==> config.mk <==
export PLATFORM = asap7
export DESIGN_NAME = pwm_deadtime_gen
export DESIGN_NICKNAME = d
export VERILOG_FILES = /design/src/rtl/pwm_deadtime_gen_pkg.sv /design/src/rtl/pwm_deadtime_gen_deadtime_insert.sv /design/src/rtl/pwm_deadtime_gen.sv
export SDC_FILE = /design/constraint.sdc
export NUM_CORES = 1
export LEC_CHECK = 0
export BUFFER_PORTS_ARGS = -buffer_cell BUFx4_ASAP7_75t_R
export CORE_ASPECT_RATIO = 1.5
export CORE_MARGIN = 1
export CORE_UTILIZATION = 45
export CORNER = BC
export DETAILED_ROUTE_END_ITERATION = 7
export PLACE_DENSITY = 0.68
export REMOVE_ABC_BUFFERS = 1
export SLEW_MARGIN = 25
export SYNTH_ARGS = -nofsm -noshare
export SYNTH_HDL_FRONTEND = slang
export SYNTH_SLANG_ARGS = --single-unit
==> constraint.sdc <==
# times in ps, capacitances in fF
create_clock -name clk -period 250 [get_ports clk]
set_clock_uncertainty 20 [all_clocks]
set_input_delay 37.5 -clock clk [delete_from_list [all_inputs] [get_ports clk]]
set_output_delay 37.5 -clock clk [all_outputs]
set_load 2 [all_outputs]
==> src/rtl/pwm_deadtime_gen_pkg.sv <==
// pwm_pkg: shared state encoding, default timing constants and duty clamp
package pwm_pkg;

    typedef enum logic [1:0] {IDLE, RUN, SWITCH} state_t;

    localparam int DEF_PERIOD     = 2000;
    localparam int DEF_DEAD       = 10;
    localparam int DEF_SWITCH_CYC = 200;
    localparam int DEF_MIN_PULSE  = 20;

    function automatic logic [31:0] clamp(input logic [31:0] set, input logic [31:0] period);
        return (set > period) ? period : set;
    endfunction

endpackage

==> src/rtl/pwm_deadtime_gen_deadtime_insert.sv <==
// deadtime_insert: splits a raw PWM level into complementary gates with DEAD idle cycles after every edge
module deadtime_insert
    import pwm_pkg::*;
#(
    parameter int DEAD = DEF_DEAD
) (
    input  logic clk,
    input  logic rst_n,
    input  logic act,
    input  logic raw,
    output logic pwm_h,
    output logic pwm_l
);

    localparam int DW = $clog2(DEAD + 2);

    logic          raw_q;
    logic [DW-1:0] dt_cnt;
    logic [DW-1:0] cur;
    logic          ok;

    assign cur = (raw != raw_q) ? '0 : dt_cnt;
    assign ok  = cur >= DW'(DEAD);

    // Track cycles since the last raw edge; gates stay off until that reaches DEAD
    always_ff @(posedge clk) begin
        if (!rst_n || !act) begin
            raw_q  <= 1'b0;
            dt_cnt <= '0;
            pwm_h  <= 1'b0;
            pwm_l  <= 1'b0;
        end else begin
            raw_q  <= raw;
            dt_cnt <= ok ? DW'(DEAD) : cur + DW'(1);
            pwm_h  <= raw & ok;
            pwm_l  <= ~raw & ok;
        end
    end

endmodule

==> src/rtl/pwm_deadtime_gen.sv <==
// pwm_deadtime_gen: one-phase dead-timed PWM with safe direction reversal; PWM_MIN_PULSE_EN snaps tiny/near-full duties
module pwm_deadtime_gen
    import pwm_pkg::*;
#(
    parameter int PERIOD     = DEF_PERIOD,
    parameter int CNT_W      = 16,
    parameter int DEAD       = DEF_DEAD,
    parameter int SWITCH_CYC = DEF_SWITCH_CYC,
    parameter int MIN_PULSE  = DEF_MIN_PULSE
) (
    input  logic        clk,
    input  logic        rst_n,
    input  logic        en,
    input  logic [31:0] set,
    input  logic        dir_in,
    output logic        pwm_h,
    output logic        pwm_l,
    output logic        dir_q,
    output logic        period_tick,
    output logic        busy_switch
);

`ifdef PWM_MIN_PULSE_EN
    localparam bit MIN_EN = 1'b1;
`else
    localparam bit MIN_EN = 1'b0;
`endif

    state_t           state;
    logic [CNT_W-1:0] cnt;
    logic [CNT_W-1:0] duty_q;
    logic [CNT_W-1:0] sw_cnt;
    logic [31:0]      sat;
    logic [31:0]      duty_eff;
    logic             last;
    logic             rev;
    logic             act;

    assign sat      = clamp(set, 32'(PERIOD));
    assign duty_eff = (MIN_EN && sat != '0 && sat < 32'(MIN_PULSE)) ? '0 :
                      (MIN_EN && sat > 32'(PERIOD - MIN_PULSE) && sat < 32'(PERIOD)) ? 32'(PERIOD) : sat;

    assign last        = cnt == CNT_W'(PERIOD - 1);
    assign rev         = dir_in != dir_q;
    assign act         = en && state == RUN && !(last && rev);
    assign period_tick = state == RUN && last;
    assign busy_switch = state == SWITCH;

    // Sequencing: idle tracking, period counting with wrap-only duty reload, reversal all-off interval
    always_ff @(posedge clk) begin
        if (!rst_n) begin
            state  <= IDLE;
            cnt    <= '0;
            duty_q <= '0;
            sw_cnt <= '0;
            dir_q  <= 1'b0;
        end else if (!en) begin
            state  <= IDLE;
            cnt    <= '0;
            sw_cnt <= '0;
            dir_q  <= dir_in;
        end else begin
            case (state)
                IDLE: begin
                    state  <= RUN;
                    cnt    <= '0;
                    duty_q <= CNT_W'(duty_eff);
                    dir_q  <= dir_in;
                end
                RUN: begin
                    cnt <= last ? '0 : cnt + CNT_W'(1);
                    if (last && !rev) duty_q <= CNT_W'(duty_eff);
                    if (last && rev) begin
                        state  <= SWITCH;
                        sw_cnt <= '0;
                    end
                end
                SWITCH: begin
                    if (sw_cnt == CNT_W'(SWITCH_CYC - 1)) begin
                        state  <= RUN;
                        sw_cnt <= '0;
                        dir_q  <= dir_in;
                        duty_q <= CNT_W'(duty_eff);
                    end else begin
                        sw_cnt <= sw_cnt + CNT_W'(1);
                    end
                end
                default: state <= IDLE;
            endcase
        end
    end

    deadtime_insert #(.DEAD(DEAD)) u_dt (
        .clk   (clk),
        .rst_n (rst_n),
        .act   (act),
        .raw   (act && cnt < duty_q),
        .pwm_h (pwm_h),
        .pwm_l (pwm_l)
    );

endmodule

==> asap7_excerpts/config.mk <==
# Some lines of asap7/config.mk
# A value set with ?= is a default, which the design's own settings replace.
export DONT_USE_CELLS          = *x1p*_ASAP7* *xp*_ASAP7*
export DONT_USE_CELLS          += SDF* ICG*
export IO_PLACER_H             ?= M4
export IO_PLACER_V             ?= M5
export PLACE_DENSITY ?= 0.60
export MIN_ROUTING_LAYER       ?= M2
export MIN_CLK_ROUTING_LAYER   ?= M4
export MAX_ROUTING_LAYER       ?= M7
==> asap7_excerpts/tech.lef <==
# Some lines of asap7/lef/asap7_tech_1x_201209.lef
LAYER M1
  TYPE ROUTING ;
  DIRECTION VERTICAL ;
  PITCH 0.036 ;
  WIDTH 0.018 ;
END M1
LAYER M2
  TYPE ROUTING ;
  DIRECTION HORIZONTAL ;
  WIDTH 0.018 ;
  PITCH 0.045 0.036 ;
END M2
LAYER M3
  TYPE ROUTING ;
  DIRECTION VERTICAL ;
  PITCH 0.036 ;
  WIDTH 0.018 ;
END M3
LAYER M4
  TYPE ROUTING ;
  DIRECTION HORIZONTAL ;
  PITCH 0.048 ;
  WIDTH 0.024 ;
END M4
LAYER M5
  TYPE ROUTING ;
  DIRECTION VERTICAL ;
  PITCH 0.048 ;
  WIDTH 0.024 ;
END M5
LAYER M6
  TYPE ROUTING ;
  DIRECTION HORIZONTAL ;
  PITCH 0.064 ;
  WIDTH 0.032 ;
END M6
LAYER M7
  TYPE ROUTING ;
  DIRECTION VERTICAL ;
  PITCH 0.064 ;
  WIDTH 0.032 ;
  TYPE ROUTING ;
  DIRECTION VERTICAL ;
END M7
# Some lines of asap7/lef/asap7sc7p5t_28_R_1x_220121a.lef
SITE asap7sc7p5t
  CLASS CORE ;
  SIZE 0.054 BY 0.270 ;
END asap7sc7p5t
==> asap7_excerpts/setRC.tcl <==
# Some lines of asap7/setRC.tcl
# Resistance in kohm and capacitance in fF, per um of wire. Final timing uses extracted values instead.
set_layer_rc -layer M2 -resistance 4.62311E-02 -capacitance 1.84542E-01
set_layer_rc -layer M3 -resistance 3.63251E-02 -capacitance 1.53955E-01
set_layer_rc -layer M4 -resistance 2.03083E-02 -capacitance 1.89434E-01
set_layer_rc -layer M5 -resistance 1.93005E-02 -capacitance 1.71593E-01
set_layer_rc -layer M6 -resistance 1.18619E-02 -capacitance 1.76146E-01
set_layer_rc -layer M7 -resistance 1.25311E-02 -capacitance 1.47030E-01
set_wire_rc -signal -resistance 3.23151E-02 -capacitance 1.73323E-01
set_wire_rc -clock -resistance 5.13971E-02 -capacitance 1.44549E-01
==> asap7_excerpts/cells.lib <==
/* Parts of the Liberty data used for synthesis and timing (excerpt, values as in the source).
   Cells: for some kinds of gate, the type with the most instances after synthesis of the first run.
   Some cells of the worst setup path after synthesis of the first run are included. Some of that
   path's arcs have their delay table, with only the index points near the path's slews and loads.
   All files have the units and conditions of the first. Everything else is left out. */
/* asap7/lib/NLDM/asap7sc7p5t_INVBUF_RVT_FF_nldm_220122.lib.gz */
library (asap7sc7p5t_INVBUF_RVT_FF_nldm_211120) {
  delay_model : table_lookup;
  capacitive_load_unit (1,ff);
  leakage_power_unit : "1pW";
  time_unit : "1ps";
  voltage_unit : "1V";
  input_threshold_pct_fall : 50;
  input_threshold_pct_rise : 50;
  nom_temperature : 0;
  nom_voltage : 0.77;
  output_threshold_pct_fall : 50;
  output_threshold_pct_rise : 50;
  slew_lower_threshold_pct_fall : 10;
  slew_lower_threshold_pct_rise : 10;
  slew_upper_threshold_pct_fall : 90;
  slew_upper_threshold_pct_rise : 90;
  operating_conditions (PVT_0P77V_0C) {
    process : 1;
    temperature : 0;
    voltage : 0.77;
  }
  cell (INVx1_ASAP7_75t_R) {
    area : 0.04374;
    leakage_power () {
      value : 32.6162;
    }
    pin (Y) {
      direction : output;
      function : "!A";
    }
    pin (A) {
      direction : input;
      capacitance : 0.683716;
    }
  }
}
/* asap7/lib/NLDM/asap7sc7p5t_OA_RVT_FF_nldm_211120.lib.gz */
library (asap7sc7p5t_OA_RVT_FF_nldm_211120) {
  lu_table_template (delay_template_7x7_x1) {
    variable_1 : input_net_transition;
    variable_2 : total_output_net_capacitance;
  }
  cell (OA31x2_ASAP7_75t_R) {
    area : 0.2187;
    pin (Y) {
      direction : output;
      function : "(A1 * B1) + (A2 * B1) + (A3 * B1)";
      timing () {
        related_pin : "A3";
        timing_sense : positive_unate;
        timing_type : combinational;
        cell_fall (delay_template_7x7_x1) {
          index_1 ("5, 10, 20");
          index_2 ("2.88, 5.76, 11.52");
          values ( \
            "19.1138, 23.292, 30.5814", \
            "20.3607, 24.5489, 31.8443", \
            "23.0957, 27.2529, 34.5097" \
          );
        }
      }
    }
    pin (A1) {
      direction : input;
      capacitance : 0.976859;
    }
    pin (A2) {
      direction : input;
      capacitance : 0.981166;
    }
    pin (A3) {
      direction : input;
      capacitance : 1.15869;
    }
    pin (B1) {
      direction : input;
      capacitance : 0.556164;
    }
  }
}
/* asap7/lib/NLDM/asap7sc7p5t_SIMPLE_RVT_FF_nldm_211120.lib.gz */
library (asap7sc7p5t_SIMPLE_RVT_FF_nldm_250407) {
  lu_table_template (delay_template_7x7) {
    variable_1 : input_net_transition;
    variable_2 : total_output_net_capacitance;
  }
  cell (AND2x4_ASAP7_75t_R) {
    area : 0.1458;
    pin (Y) {
      direction : output;
      function : "(A * B)";
      timing () {
        related_pin : "B";
        timing_sense : positive_unate;
        timing_type : combinational;
        cell_rise (delay_template_7x7) {
          index_1 ("5, 10");
          index_2 ("2.88, 5.76");
          values ( \
            "14.0492, 16.5452", \
            "15.5063, 17.9984" \
          );
        }
      }
    }
    pin (A) {
      direction : input;
      capacitance : 1.12829;
    }
    pin (B) {
      direction : input;
      capacitance : 1.0873;
    }
  }
  cell (AND3x1_ASAP7_75t_R) {
    area : 0.08748;
    cell_leakage_power : 64.4823;
    leakage_power () {
      value : 64.4823;
    }
    pin (Y) {
      direction : output;
      function : "(A * B * C)";
    }
    pin (A) {
      direction : input;
      capacitance : 0.653322;
    }
    pin (B) {
      direction : input;
      capacitance : 0.612447;
    }
    pin (C) {
      direction : input;
      capacitance : 0.645417;
    }
  }
  cell (NAND2x1_ASAP7_75t_R) {
    area : 0.08748;
    cell_leakage_power : 73.0228;
    leakage_power () {
      value : 73.0228;
    }
    pin (Y) {
      direction : output;
      function : "(!A) + (!B)";
    }
    pin (A) {
      direction : input;
      capacitance : 1.07898;
    }
    pin (B) {
      direction : input;
      capacitance : 1.08055;
    }
  }
  cell (OR3x1_ASAP7_75t_R) {
    area : 0.08748;
    cell_leakage_power : 72.8067;
    leakage_power () {
      value : 72.8067;
    }
    pin (Y) {
      direction : output;
      function : "(A) + (B) + (C)";
    }
    pin (A) {
      direction : input;
      capacitance : 0.653695;
    }
    pin (B) {
      direction : input;
      capacitance : 0.613187;
    }
    pin (C) {
      direction : input;
      capacitance : 0.646268;
    }
  }
  cell (OR4x1_ASAP7_75t_R) {
    area : 0.10206;
    pin (Y) {
      direction : output;
      function : "(A) + (B) + (C) + (D)";
      timing () {
        related_pin : "A";
        timing_sense : positive_unate;
        timing_type : combinational;
        cell_fall (delay_template_7x7) {
          index_1 ("10, 20, 40");
          index_2 ("0.72, 1.44");
          values ( \
            "22.7491, 25.6279", \
            "25.4538, 28.3186", \
            "30.3312, 33.297" \
          );
        }
      }
    }
    pin (A) {
      direction : input;
      capacitance : 0.65693;
    }
    pin (B) {
      direction : input;
      capacitance : 0.613645;
    }
    pin (C) {
      direction : input;
      capacitance : 0.612334;
    }
    pin (D) {
      direction : input;
      capacitance : 0.630443;
    }
  }
}
/* asap7/lib/NLDM/asap7sc7p5t_SEQ_RVT_FF_nldm_220123.lib */
library (asap7sc7p5t_SEQ_RVT_FF_nldm_220123) {
  lu_table_template (delay_template_7x7) {
    variable_1 : input_net_transition;
    variable_2 : total_output_net_capacitance;
  }
  cell (DFFHQNx1_ASAP7_75t_R) {
    area : 0.2916;
    leakage_power () {
      value : 150.698;
    }
    pin (QN) {
      direction : output;
      function : "IQN";
      timing () {
        related_pin : "CLK";
        timing_sense : non_unate;
        timing_type : rising_edge;
        cell_fall (delay_template_7x7) {
          index_1 ("5, 10");
          index_2 ("2.88, 5.76");
          values ( \
            "41.5655, 50.4255", \
            "43.095, 51.954" \
          );
        }
      }
    }
    pin (CLK) {
      direction : input;
      capacitance : 0.52201;
    }
    pin (D) {
      direction : input;
      capacitance : 0.62135;
    }
    ff (IQN,IQNN) {
      clocked_on : "CLK";
      next_state : "!D";
    }
  }
}
---- Cells and area after synthesis of the first run, for the excerpt's cell types ----
cells by type
  cell                           count  area of all instances (um^2)
  DFFHQNx1                       53     15.455
  INVx1                          35     1.531
  OR3x1                          29     2.537
  AND3x1                         23     2.012
  NAND2x1                        21     1.837
  OR4x1                          16     1.633
  OA31x2                         1      0.219
  AND2x4                         1      0.146
  types not in the excerpt (24)  179    18.575
  all cells                      358    43.944

---- Slew, load and delay along the worst setup path after synthesis of the first run ----
No wires, ideal clock.
start of the path
  kind .................................... reg-to-reg
  launch clock arrival .................... 0.0 ps
arcs
  cell      arc        edges         input slew (ps)  fanout  load capacitance (fF)  arc delay (ps)  arrival at the output (ps)
  DFFHQNx1  CLK -> QN  rise -> fall  0.0              6       4.33                   44.5            44.5
  OR4x1     A -> Y     fall -> fall  31.5             1       0.58                   27.7            72.2
  BUFx2     A -> Y     fall -> fall  9.5              8       5.84                   21.0            93.1
  OR5x1     D -> Y     fall -> fall  17.5             2       2.26                   39.3            132.4
  OA31x2    A3 -> Y    fall -> fall  19.6             7       4.33                   25.1            157.5
  OR4x1     C -> Y     fall -> fall  17.2             4       2.90                   34.8            192.3
  OR3x1     C -> Y     fall -> fall  21.1             2       1.68                   25.7            218.0
  XOR2x2    B -> Y     fall -> rise  13.5             1       1.09                   25.8            243.8
  AND2x4    B -> Y     rise -> rise  8.0              1       0.62                   13.0            256.8
at the end point
  arrival ................................. 256.8 ps
  required time ........................... 215.1 ps
  slack ................................... -41.7 ps

==> metrics.txt, run 1 <==
fin nets 504; placed cell area 54.5 sq um; fraction of layout cells with a size suffix above 1 43.9%; DP HPWL 714 um; DR WL/cell 1.62 um; Num CTS Buffers 5; # diodes 0; status complete, but fails checks; DRC 0; Post-DRT Antenna Nets 0; Root Buffer BUFx4; Area growth, synth to finish 30.6%; sequential cell area fraction in the yosys report 35.2%; Chip Height 14.1 um; #FFs+latches synth 53; failing checks negative setup slack; Area contributors post-synth DFFHQNx1 35%, OR3x1 5.8%, OA21x2 4.6%; RSZ-0062 raised after global routing yes; Reg clk slew, reported paths 21 ps; core area 94.9 sq um; PD cells 9910 nW/um^2; CTS Buffer Depth 2; RD Place Congestion 0.545; gr ovfl total 0; cell area after synthesis 43.9 sq um; Rows 44; clock sink count 53; Tmin final 257 ps; hold slack 1.89 ps; largest area contributor in the synthesized netlist DFFHQNx1; Final Worst Setup Slack -7.31 ps; critical-path maximum fanout 3; worst hold path class in2reg; post-synth top area share 35.2%; input/output buffers 40; Die ar. 142 sq um; period utilisation layout 103%; max_cap viols 0; IO Pins 41; Max Slew Vio Count 0; Worst-Skew Late Latency 45 ps; Die W 10.1 um; Layout fillers 529; Final Hold Vio Count 0; Vias 3542; Routed WL 904 um; Critical Path AT 200 ps; Global Route Usage Sum 8.25%; Leak 42.1 nW; Max H-tree Level 2; post-synth cell types 32; worst vdd ir 3.43 mV; Worst slew margin 81.8%; Slew @ Worst Pin 58.4 ps; Vias/cell 6.36; crit path launch type register; Synth Instances 358; Starting Density 46.3%; 1st-iter DRT viols 50; CTS tree built; CP Capture Type primary output; CP Data Required Time 193 ps; final instance area 57.4 sq um; first-pass GRT wire length 1510 um; drt pass-1 iters 2; Warnings, synthesis 1; vias in the first global route 3414; largest net degree at the start of global routing 21; Place WS -32.9 ps; Setup CP Type reg2out; setup violators final 3; Peak Freq 3.89 GHz; syn avg cell area 0.123 sq um
[cell families after synthesis]
group,after synthesis,share of synthesized area [%]
buffers and inverters,52,6.50
flip-flops,53,35.2
XOR/XNOR,7,2.55
AND/OR/NAND/NOR,153,32.3
adder cells (fa/ha/maj),3,0.896
AO/OA/AOI/OAI,90,22.6
[sequential cells by signal (all words and copies together), names as in the netlist]
signal / count
u_dt.raw_q: 1
u_dt.dt_cnt: 4
cnt: 16
duty_q: 11
u_dt.pwm_l: 1
dir_q: 1
u_dt.pwm_h: 1
state: 2
sw_cnt: 16
[report_power, final]
group	total, mW	internal, mW	switching, mW
clock	0.169	0.0653	0.104
combinational	0.0752	0.0434	0.0318
sequential	0.325	0.321	0.00350
total	0.569	0.430	0.139
[what timing repair did]
| item | in CTS | in global routing |
|---|---|---|
| setup buffers | 5 | 10 |
| hold buffers | 1 | 4 |
| endpoints found under the hold margin | 5 | 4 |
| gates cloned | 1 | 1 |
| endpoints found under the setup margin | 9 | 15 |
| gates resized for setup | 2 | 5 |
| pin swaps | 9 | 11 |
[Yosys cell counts]
library cell / n
OR3x1: 29
OA31x2: 1
OA21x2: 20
AO22x1: 4
BUFx3: 1
BUFx6f: 1
MAJx2: 3
XOR2x2: 4
BUFx2: 15
OA211x2: 16
OR2x2: 7
OR4x1: 16
OA222x2: 1
OR3x2: 1
AND4x1: 8
XNOR2x2: 3
AND5x1: 4
AO221x1: 1
AOI21x1: 13
AO21x1: 19
AND2x2: 18
OAI21x1: 13
OAI22x1: 1
NOR3x1: 2
AND2x4: 1
DFFHQNx1: 53
AO32x1: 1
NAND2x1: 21
AND3x1: 23
OR5x1: 4
INVx1: 35
NOR2x1: 19
[placed cells by master, fill, tap and decap left out, types with 8 or more instances in the layout]
master | netlist | final
NOR2x1 | 19 | 18
BUFx3 | 1 | 69
AO21x1 | 19 | 19
AND3x1 | 23 | 23
AOI21x1 | 13 | 13
INVx1 | 35 | 34
AND2x2 | 18 | 18
OAI21x1 | 13 | 13
AND4x1 | 8 | 8
OR4x1 | 16 | 16
OR3x1 | 29 | 29
BUFx4 | 0 | 44
OA211x2 | 16 | 16
DFFHQNx1 | 53 | 53
OA21x2 | 20 | 21
NAND2x1 | 21 | 20
[path summary, 6_finish.rpt]
path                                 start     endpoint  slack (ps)  cells past startpoint
worst max register to register     cnt[10]   sw_cnt[15]          -7                      7
worst min register to register  u_dt.raw_q   u_dt.pwm_l          20                      1
worst min-delay path                set[1]    duty_q[1]           2                      3
worst max-delay path                cnt[3]  period_tick          -7                      6
[through the flow]
| stage | setup TNS (ps) | power (mW) | cells | utilization (%) |
|---|---|---|---|---|
| after floorplan | -627 | 0.376 | 341 | - |
| after global placement | -277 | 0.409 | 527 | 57.4 |
| after detailed placement | -299 | 0.409 | 527 | 57.4 |
| after CTS | -18.8 | 0.569 | 542 | 58.9 |
| after global routing | -43.9 | 0.582 | 557 | 60.4 |
| final | -18.0 | 0.569 | 557 | 60.4 |
[worst max-delay path, cell delays in order (launching register included)]
cell	delay (ps)
DFFHQNx1	41
OR4x1	32
BUFx3	17
NOR2x1	8
AND5x1	27
AND2x2	18
BUFx6f	12
[metal layers]
metal	routed length (um)	share of wire, %	global-route usage (%)
M2	295	33	14.3
M3	531	59	20.1
M4	60	6.6	2.85
M5	16	1.8	1.91
M6	0	0	0
M7	0	0	0
[cell type report]
type | instances | area (sq um) | area share (%)
multi-input cells | 254 | 25.9 | 45.1
clock inverters | 1 | 0.0729 | 0.127
flip-flops and latches | 53 | 15.5 | 26.9
well taps | 88 | 2.57 | 4.47
clock buffers | 7 | 0.700 | 1.22
inverters | 35 | 1.55 | 2.69
repair buffers | 119 | 11.2 | 19.5
(Power assumes the default switching activity.)
==> inputs of run 2 (changes only) <==
--- a/config.mk
+++ b/config.mk
@@ -18,2 +18,3 @@
 export SYNTH_HDL_FRONTEND = slang
 export SYNTH_SLANG_ARGS = --single-unit
+export TNS_END_PERCENT = 5
==> constraint.sdc (replaced) <==
# times in ps, capacitances in fF
create_clock -name clk -period 250 [get_ports clk]
set_clock_uncertainty 20 [all_clocks]
set_input_delay 25 -clock clk [delete_from_list [all_inputs] [get_ports clk]]
set_output_delay 25 -clock clk [all_outputs]
set_load 2 [all_outputs]
==> run 2 against run 1 <==
- via count fell by 1.6%
- the run still ends with negative setup slack unresolved
- largest cell class unchanged
- register-to-register slack gained 6 ps
- critical endpoint is now cnt[15]
- wire length shrank 2.2%
==> metrics.txt, run 2 (same netlist as run 1, synthesis figures left out) <==
first-pass GRT wire length 1470 um (was 1510 um); crit path launch type register (unchanged); Num CTS Buffers 5 (unchanged); Global Route Usage Sum 8.09% (was 8.25%); DP HPWL 715 um (was 714 um); worst hold path class in2reg (unchanged); Worst-Skew Late Latency 45 ps (about the same); RSZ-0062 raised after global routing yes (unchanged); sequential share of power 56.5% (was 57.1%); fin nets 495 (was 504); RD Place Congestion 0.555 (was 0.545); DR WL M3 515 um (was 531 um); Comb power frac 13.3% (was 13.2%); Place WS -19.2 ps (was -32.9 ps); Tmin final 251 ps (was 257 ps); Peak Freq 3.99 GHz (was 3.89 GHz); Final Hold Vio Count 0 (unchanged); worst vdd ir 4.01 mV (was 3.43 mV); Max Slew Vio Count 0 (unchanged); CTS tree built (unchanged); Reg clk slew, reported paths 22 ps (was 21 ps); Setup CP Type reg2reg (was reg2out); DR WL/cell 1.62 um (about the same); critical-path maximum fanout 4 (was 3); gr ovfl total 0 (unchanged); Slew @ Worst Pin 93.3 ps (was 58.4 ps); period utilisation layout 100% (was 103%); Clk pwr share 30.3% (was 29.7%); Final Worst Setup Slack -0.840 ps (was -7.31 ps); CP dominant cell by count OR4x1; Max H-tree Level 2 (unchanged); commonest cells after routing, fill and taps aside 53 x DFFHQNx1, 53 x BUFx3, 44 x BUFx4, 35 x INVx1, 29 x OR3x1 (was 69 x BUFx3, 53 x DFFHQNx1, 44 x BUFx4, 34 x INVx1, 29 x OR3x1); Net Sw Frac 23.4% (was 24.4%); highest routed layer M5 (unchanged); Die ar. 142 sq um (unchanged); IO Pins 41 (unchanged); largest net degree at the start of global routing 21 (unchanged); CP Data Required Time 267 ps (was 193 ps); # diodes 0 (unchanged); Layout fillers 513 (was 529); 1st-iter DRT viols 66 (was 50); Vias 3485 (was 3542); Area growth, synth to finish 27.8% (was 30.6%); PD cells 10300 nW/um^2 (was 9910 nW/um^2); PnR Total Power 576 uW (was 569 uW); Routed WL 884 um (was 904 um); FF+latch area 15.5 sq um (unchanged); Reg-to-Reg End cnt[15] (was sw_cnt[15]); crit path from cnt[1] (was cnt[3]); Leak 39.6 nW (was 42.1 nW); R2R depth 8 (was 7); DRC 0 (unchanged); CP Capture Type register (was primary output); drt pass-1 iters 3 (was 2); input/output buffers 40 (unchanged); FF-to-FF Start cnt[1] (was cnt[10]); Worst slew margin 70.8% (was 81.8%); Chip Height 14.1 um (unchanged); DRT M2 WL 286 um (was 295 um); Die W 10.1 um (unchanged); Multi-input gate area 25.6 sq um (was 25.9 sq um); max_cap viols 0 (unchanged); fraction of layout cells with a size suffix above 1 41.9% (was 43.9%); Vias/cell 6.38 (was 6.36); failing checks negative setup slack (unchanged); Regs by FF count cnt: 16 flops, sw_cnt: 16 flops, duty_q: 11 flops (unchanged); end of the critical path cnt[15] (was period_tick); Pint 441 uW (was 430 uW); status complete, but fails checks (unchanged); NetSw 135 uW (was 139 uW); Starting Density 46.3% (unchanged); setup slack, reg-to-reg -0.8 ps (was -7 ps); M4 Wirelength 64 um (was 60 um); clock sink count 53 (unchanged); worst path cell trace OR4x1, BUFx3, OR4x1, OR4x1, NOR2x1, AND4x1, AO21x1, AO32x1 (was OR4x1, BUFx3, NOR2x1, AND5x1, AND2x2, BUFx6f); critical path's slowest cell DFFHQNx1 (unchanged); setup violators final 2 (was 3); Root Buffer BUFx4 (unchanged); core area 94.9 sq um (unchanged); Post-DRT Antenna Nets 0 (unchanged); Rows 44 (unchanged); slowest stage delay, CP 41 ps (about the same); vias in the first global route 3483 (was 3414); Critical Path AT 267 ps (was 200 ps); CTS Buffer Depth 2 (unchanged)
-- run 2: changes by cell type in the layout (fill, tap and decap cells not counted) --
cell,change
BUFx4f,-1
NOR2x1,+1
OA21x2,-1
NAND2x1,+1
INVx1,+1
BUFx2,+9
NAND2x2,-1
NOR2x2,-1
INVx2,-1
INVx3,-1
BUFx12,+1
BUFx6f,-2
BUFx3,-16
-- run 2: worst min-delay path by stage --
stage                           from         end  slack [ps]  cells after the start
after CTS                     set[0]   duty_q[0]        0.02                      4
final                         set[7]   duty_q[7]         0.4                      3
after detailed placement  u_dt.raw_q  u_dt.pwm_l          22                      1
after global placement    u_dt.raw_q  u_dt.pwm_l          22                      1
after global routing         set[10]  duty_q[10]         0.1                      3
after floorplan                rst_n   duty_q[0]           5                      1
-- run 2: through the flow --
stage | TNS (ps) | util, % | area (sq um) | hold slack, ps | std cells
CTS | -8.73 | 58.7 | 55.7 | 0.0162 | 541
floorplan | -591 | - | 42.6 | 5.23 | 341
finish | -1.08 | 59.1 | 56.1 | 0.405 | 546
global placement | -145 | 57.0 | 54.1 | 21.7 | 523
detailed placement | -160 | 57.0 | 54.1 | 22.4 | 523
global route | -31.3 | 59.1 | 56.1 | 0.143 | 546
-- run 2: critical path: cells and delay by family (launching register included) --
family / cells / cell delay [ps]
flops: 1 / 41
simple gates: 5 / 135
compound gates: 2 / 28
buf+inv: 1 / 19
-- run 2: power groups by stage --
stage               combinational, mW  clock, mW  sequential [mW]
finish                         0.0765      0.174            0.325
global route                   0.0795      0.185            0.325
CTS                            0.0752      0.176            0.325
detailed placement             0.0710          0            0.338
global placement               0.0704          0            0.338
floorplan                      0.0383          0            0.338
-- run 2: per-layer routing --
layer,up-vias,GRT usage (%)
M1,1470,-
M2,1866,13.6
M3,134,20.0
M4,15,3.00
M7,-,0
M6,0,0
M5,0,2.00
-- run 2: repair_timing --
action	in CTS	in global routing
resized for setup	1	1
setup buffers	0	1
pin swaps	14	7
endpoints found under the setup margin	11	13
hold endpoints to repair	12	4
hold buffers	12	4
-- run 2: cell type report --
class                   instances  share of cell area, %
multi-input cells             253                   45.7
flip-flops and latches         53                   27.5
repair buffers                111                   18.2
well taps                      88                   4.57
inverters                      35                   2.73
clock buffers                   6                   1.32
==> inputs of run 3 (changes only) <==
CELL_PAD_IN_SITES_DETAIL_PLACEMENT = 1   (was unset)
CELL_PAD_IN_SITES_GLOBAL_PLACEMENT = 1   (was unset)
CORE_UTILIZATION = 41   (was 45)
PLACE_DENSITY = unset   (was 0.68)
PLACE_DENSITY_LB_ADDON = 0.1   (was unset)
==> run 3 against run 2 <==
- the flow still finishes with violations (negative setup slack)
- sequential share of layout area is 0.46 points lower
- sequential power hardly changed
- final area is 1.8% higher
- fmax is 0.95% lower
- worst hold slack better by 0.93 ps
- die area is 8.1% higher
- flip-flop and latch count stayed put
- non-clock buffer count is 2 higher
- combinational power is 3.8% higher
- total power is 16% higher
- utilization is 4.5 points lower
- highest routed layer unchanged
==> metrics.txt, run 3 (same netlist as run 1, synthesis figures left out) <==
Multi-input gate area 25.6 sq um (unchanged); Global Route Usage Sum 8.24% (was 8.09%); fin nets 497 (was 495); RSZ-0062 raised after global routing yes (unchanged); worst vdd ir 3.79 mV (was 4.01 mV); status complete, but fails checks (unchanged); Final TNS setup -3.85 ps (was -1.08 ps); Final Worst Setup Slack -3.25 ps (was -0.840 ps); failing checks negative setup slack (unchanged); DRT M2 WL 339 um (was 286 um); setup violators final 3 (was 2); DRC 0 (unchanged); worst hold path class in2reg (unchanged); first-pass GRT wire length 1640 um (was 1470 um); Routed WL 989 um (was 884 um); 1st-iter DRT viols 57 (was 66); M4 Wirelength 47 um (was 64 um); Peak Freq 3.95 GHz (was 3.99 GHz); max_cap viols 0 (unchanged); DR WL/cell 1.79 um (was 1.62 um); CP Data Required Time 268 ps (was 267 ps); fraction of layout cells with a size suffix above 1 42.6% (was 41.9%); vias in the first global route 3728 (was 3483); RD Place Congestion 0.534 (was 0.555); Max H-tree Level 2 (unchanged); Root Buffer BUFx4 (unchanged); Layout fillers 794 (was 513); Die ar. 153 sq um (was 142 sq um); commonest cells after routing, fill and taps aside 52 x DFFHQNx1, 52 x BUFx3, 44 x BUFx4, 35 x INVx1, 29 x OR3x1 (was 53 x DFFHQNx1, 53 x BUFx3, 44 x BUFx4, 35 x INVx1, 29 x OR3x1); CP Capture Type register (unchanged); Regs by FF count cnt: 16 flops, sw_cnt: 16 flops, duty_q: 11 flops (unchanged); Place WS -20.2 ps (was -19.2 ps); period utilisation layout 101% (was 100%); Leak 40.4 nW (was 39.6 nW); drt pass-1 iters 3 (unchanged); Area growth, synth to finish 30.1% (was 27.8%); final instance area 57.2 sq um (was 56.1 sq um); Critical Path AT 271 ps (was 267 ps); CTS tree built (unchanged); Tmin final 253 ps (was 251 ps); DR WL M3 575 um (was 515 um); IO Pins 41 (unchanged); Worst slew margin 71.6% (was 70.8%); Starting Density 42.0% (was 46.3%); Setup CP Type reg2reg (unchanged); critical-path maximum fanout 3 (was 4); Rows 46 (was 44); Max Slew Vio Count 0 (unchanged); Vias/cell 6.39 (was 6.38); clock sink count 53 (unchanged); Worst-Skew Late Latency 45 ps (about the same); core area 105 sq um (was 94.9 sq um); crit path launch type register (unchanged); FF+latch area 15.5 sq um (about the same); Reg clk slew, reported paths 23 ps (was 22 ps); input/output buffers 40 (unchanged); Post-DRT Antenna Nets 0 (unchanged); Final Hold Vio Count 0 (unchanged); placed cell area 54.3 sq um (was 54.1 sq um); largest net degree at the start of global routing 21 (unchanged); PnR Total Power 669 uW (was 576 uW); gr ovfl total 0 (unchanged); CTS Buffer Depth 2 (unchanged); PD cells 11700 nW/um^2 (was 10300 nW/um^2); Chip Height 14.7 um (was 14.1 um); Num CTS Buffers 5 (unchanged); DP HPWL 777 um (was 715 um); Slew @ Worst Pin 90.8 ps (was 93.3 ps); Vias 3542 (was 3485); Die W 10.5 um (was 10.1 um); # diodes 0 (unchanged)
==> run 3: cell types whose count changed in the layout (fill, tap and decap cells not counted), sizes merged <==
| cell | change |
|---|---|
| BUF | +4 |
==> run 3: repair_timing <==
action	CTS	global route
hold buffers	18	0
setup buffers	1	0
hold endpoints to repair	12	0
setup endpoints to repair	10	16
gates resized for setup	1	2
pin swaps	14	5
==> run 3: metrics by stage <==
stage / util [%] / std cells / hold slack [ps]
3_5_place_dp: 51.9 / 527 / 22.1
4_1_cts: 54.6 / 554 / 0.352
5_1_grt: 54.6 / 554 / 0.0292
2_1_floorplan: - / 341 / 5.23
6_report: 54.6 / 554 / 1.34
3_3_place_gp: 51.9 / 527 / 21.1
==> run 3: per-layer routing <==
layer / track usage [%] / part of all wire, % / vias to the layer above
M7: 0 / 0 / -
M5: 2.33 / 2.6 / 0
M3: 20.5 / 58 / 108
M4: 1.97 / 4.8 / 24
M6: 0 / 0 / 0
M2: 14.4 / 34 / 1934
M1: - / - / 1476
==> run 3: power by group <==
part / switching (mW) / internal, mW
Sequential: 0.00363 / 0.321
Clock: 0.110 / 0.155
Combinational: 0.0334 / 0.0460
Total: 0.147 / 0.523
==> run 3: cell type report <==
type / count / area share [%]
inverter: 35 / 2.68
tap: 92 / 4.69
sequential: 53 / 27.1
timing repair buffer: 113 / 18.2
multi-input combinational: 253 / 44.8
clock buffer: 8 / 2.47
==> run 3: final timing paths <==
kind	from	endpoint	slack [ps]	depth (start not counted)
min reg2reg	u_dt.raw_q	u_dt.pwm_l	22	1
min	dir_in	dir_q	1	3
max reg2reg	cnt[1]	sw_cnt[15]	-3	7
max	cnt[1]	sw_cnt[15]	-3	7
==> run 3: critical path, cell delays in order, from the launching register on <==
cell and delay [ps]:
DFFHQNx1 42, OR4x1 33, OR5x1 39, OA31x2 21, OR4x1 29, OR3x1 24, XOR2x2 26, AND2x4 13
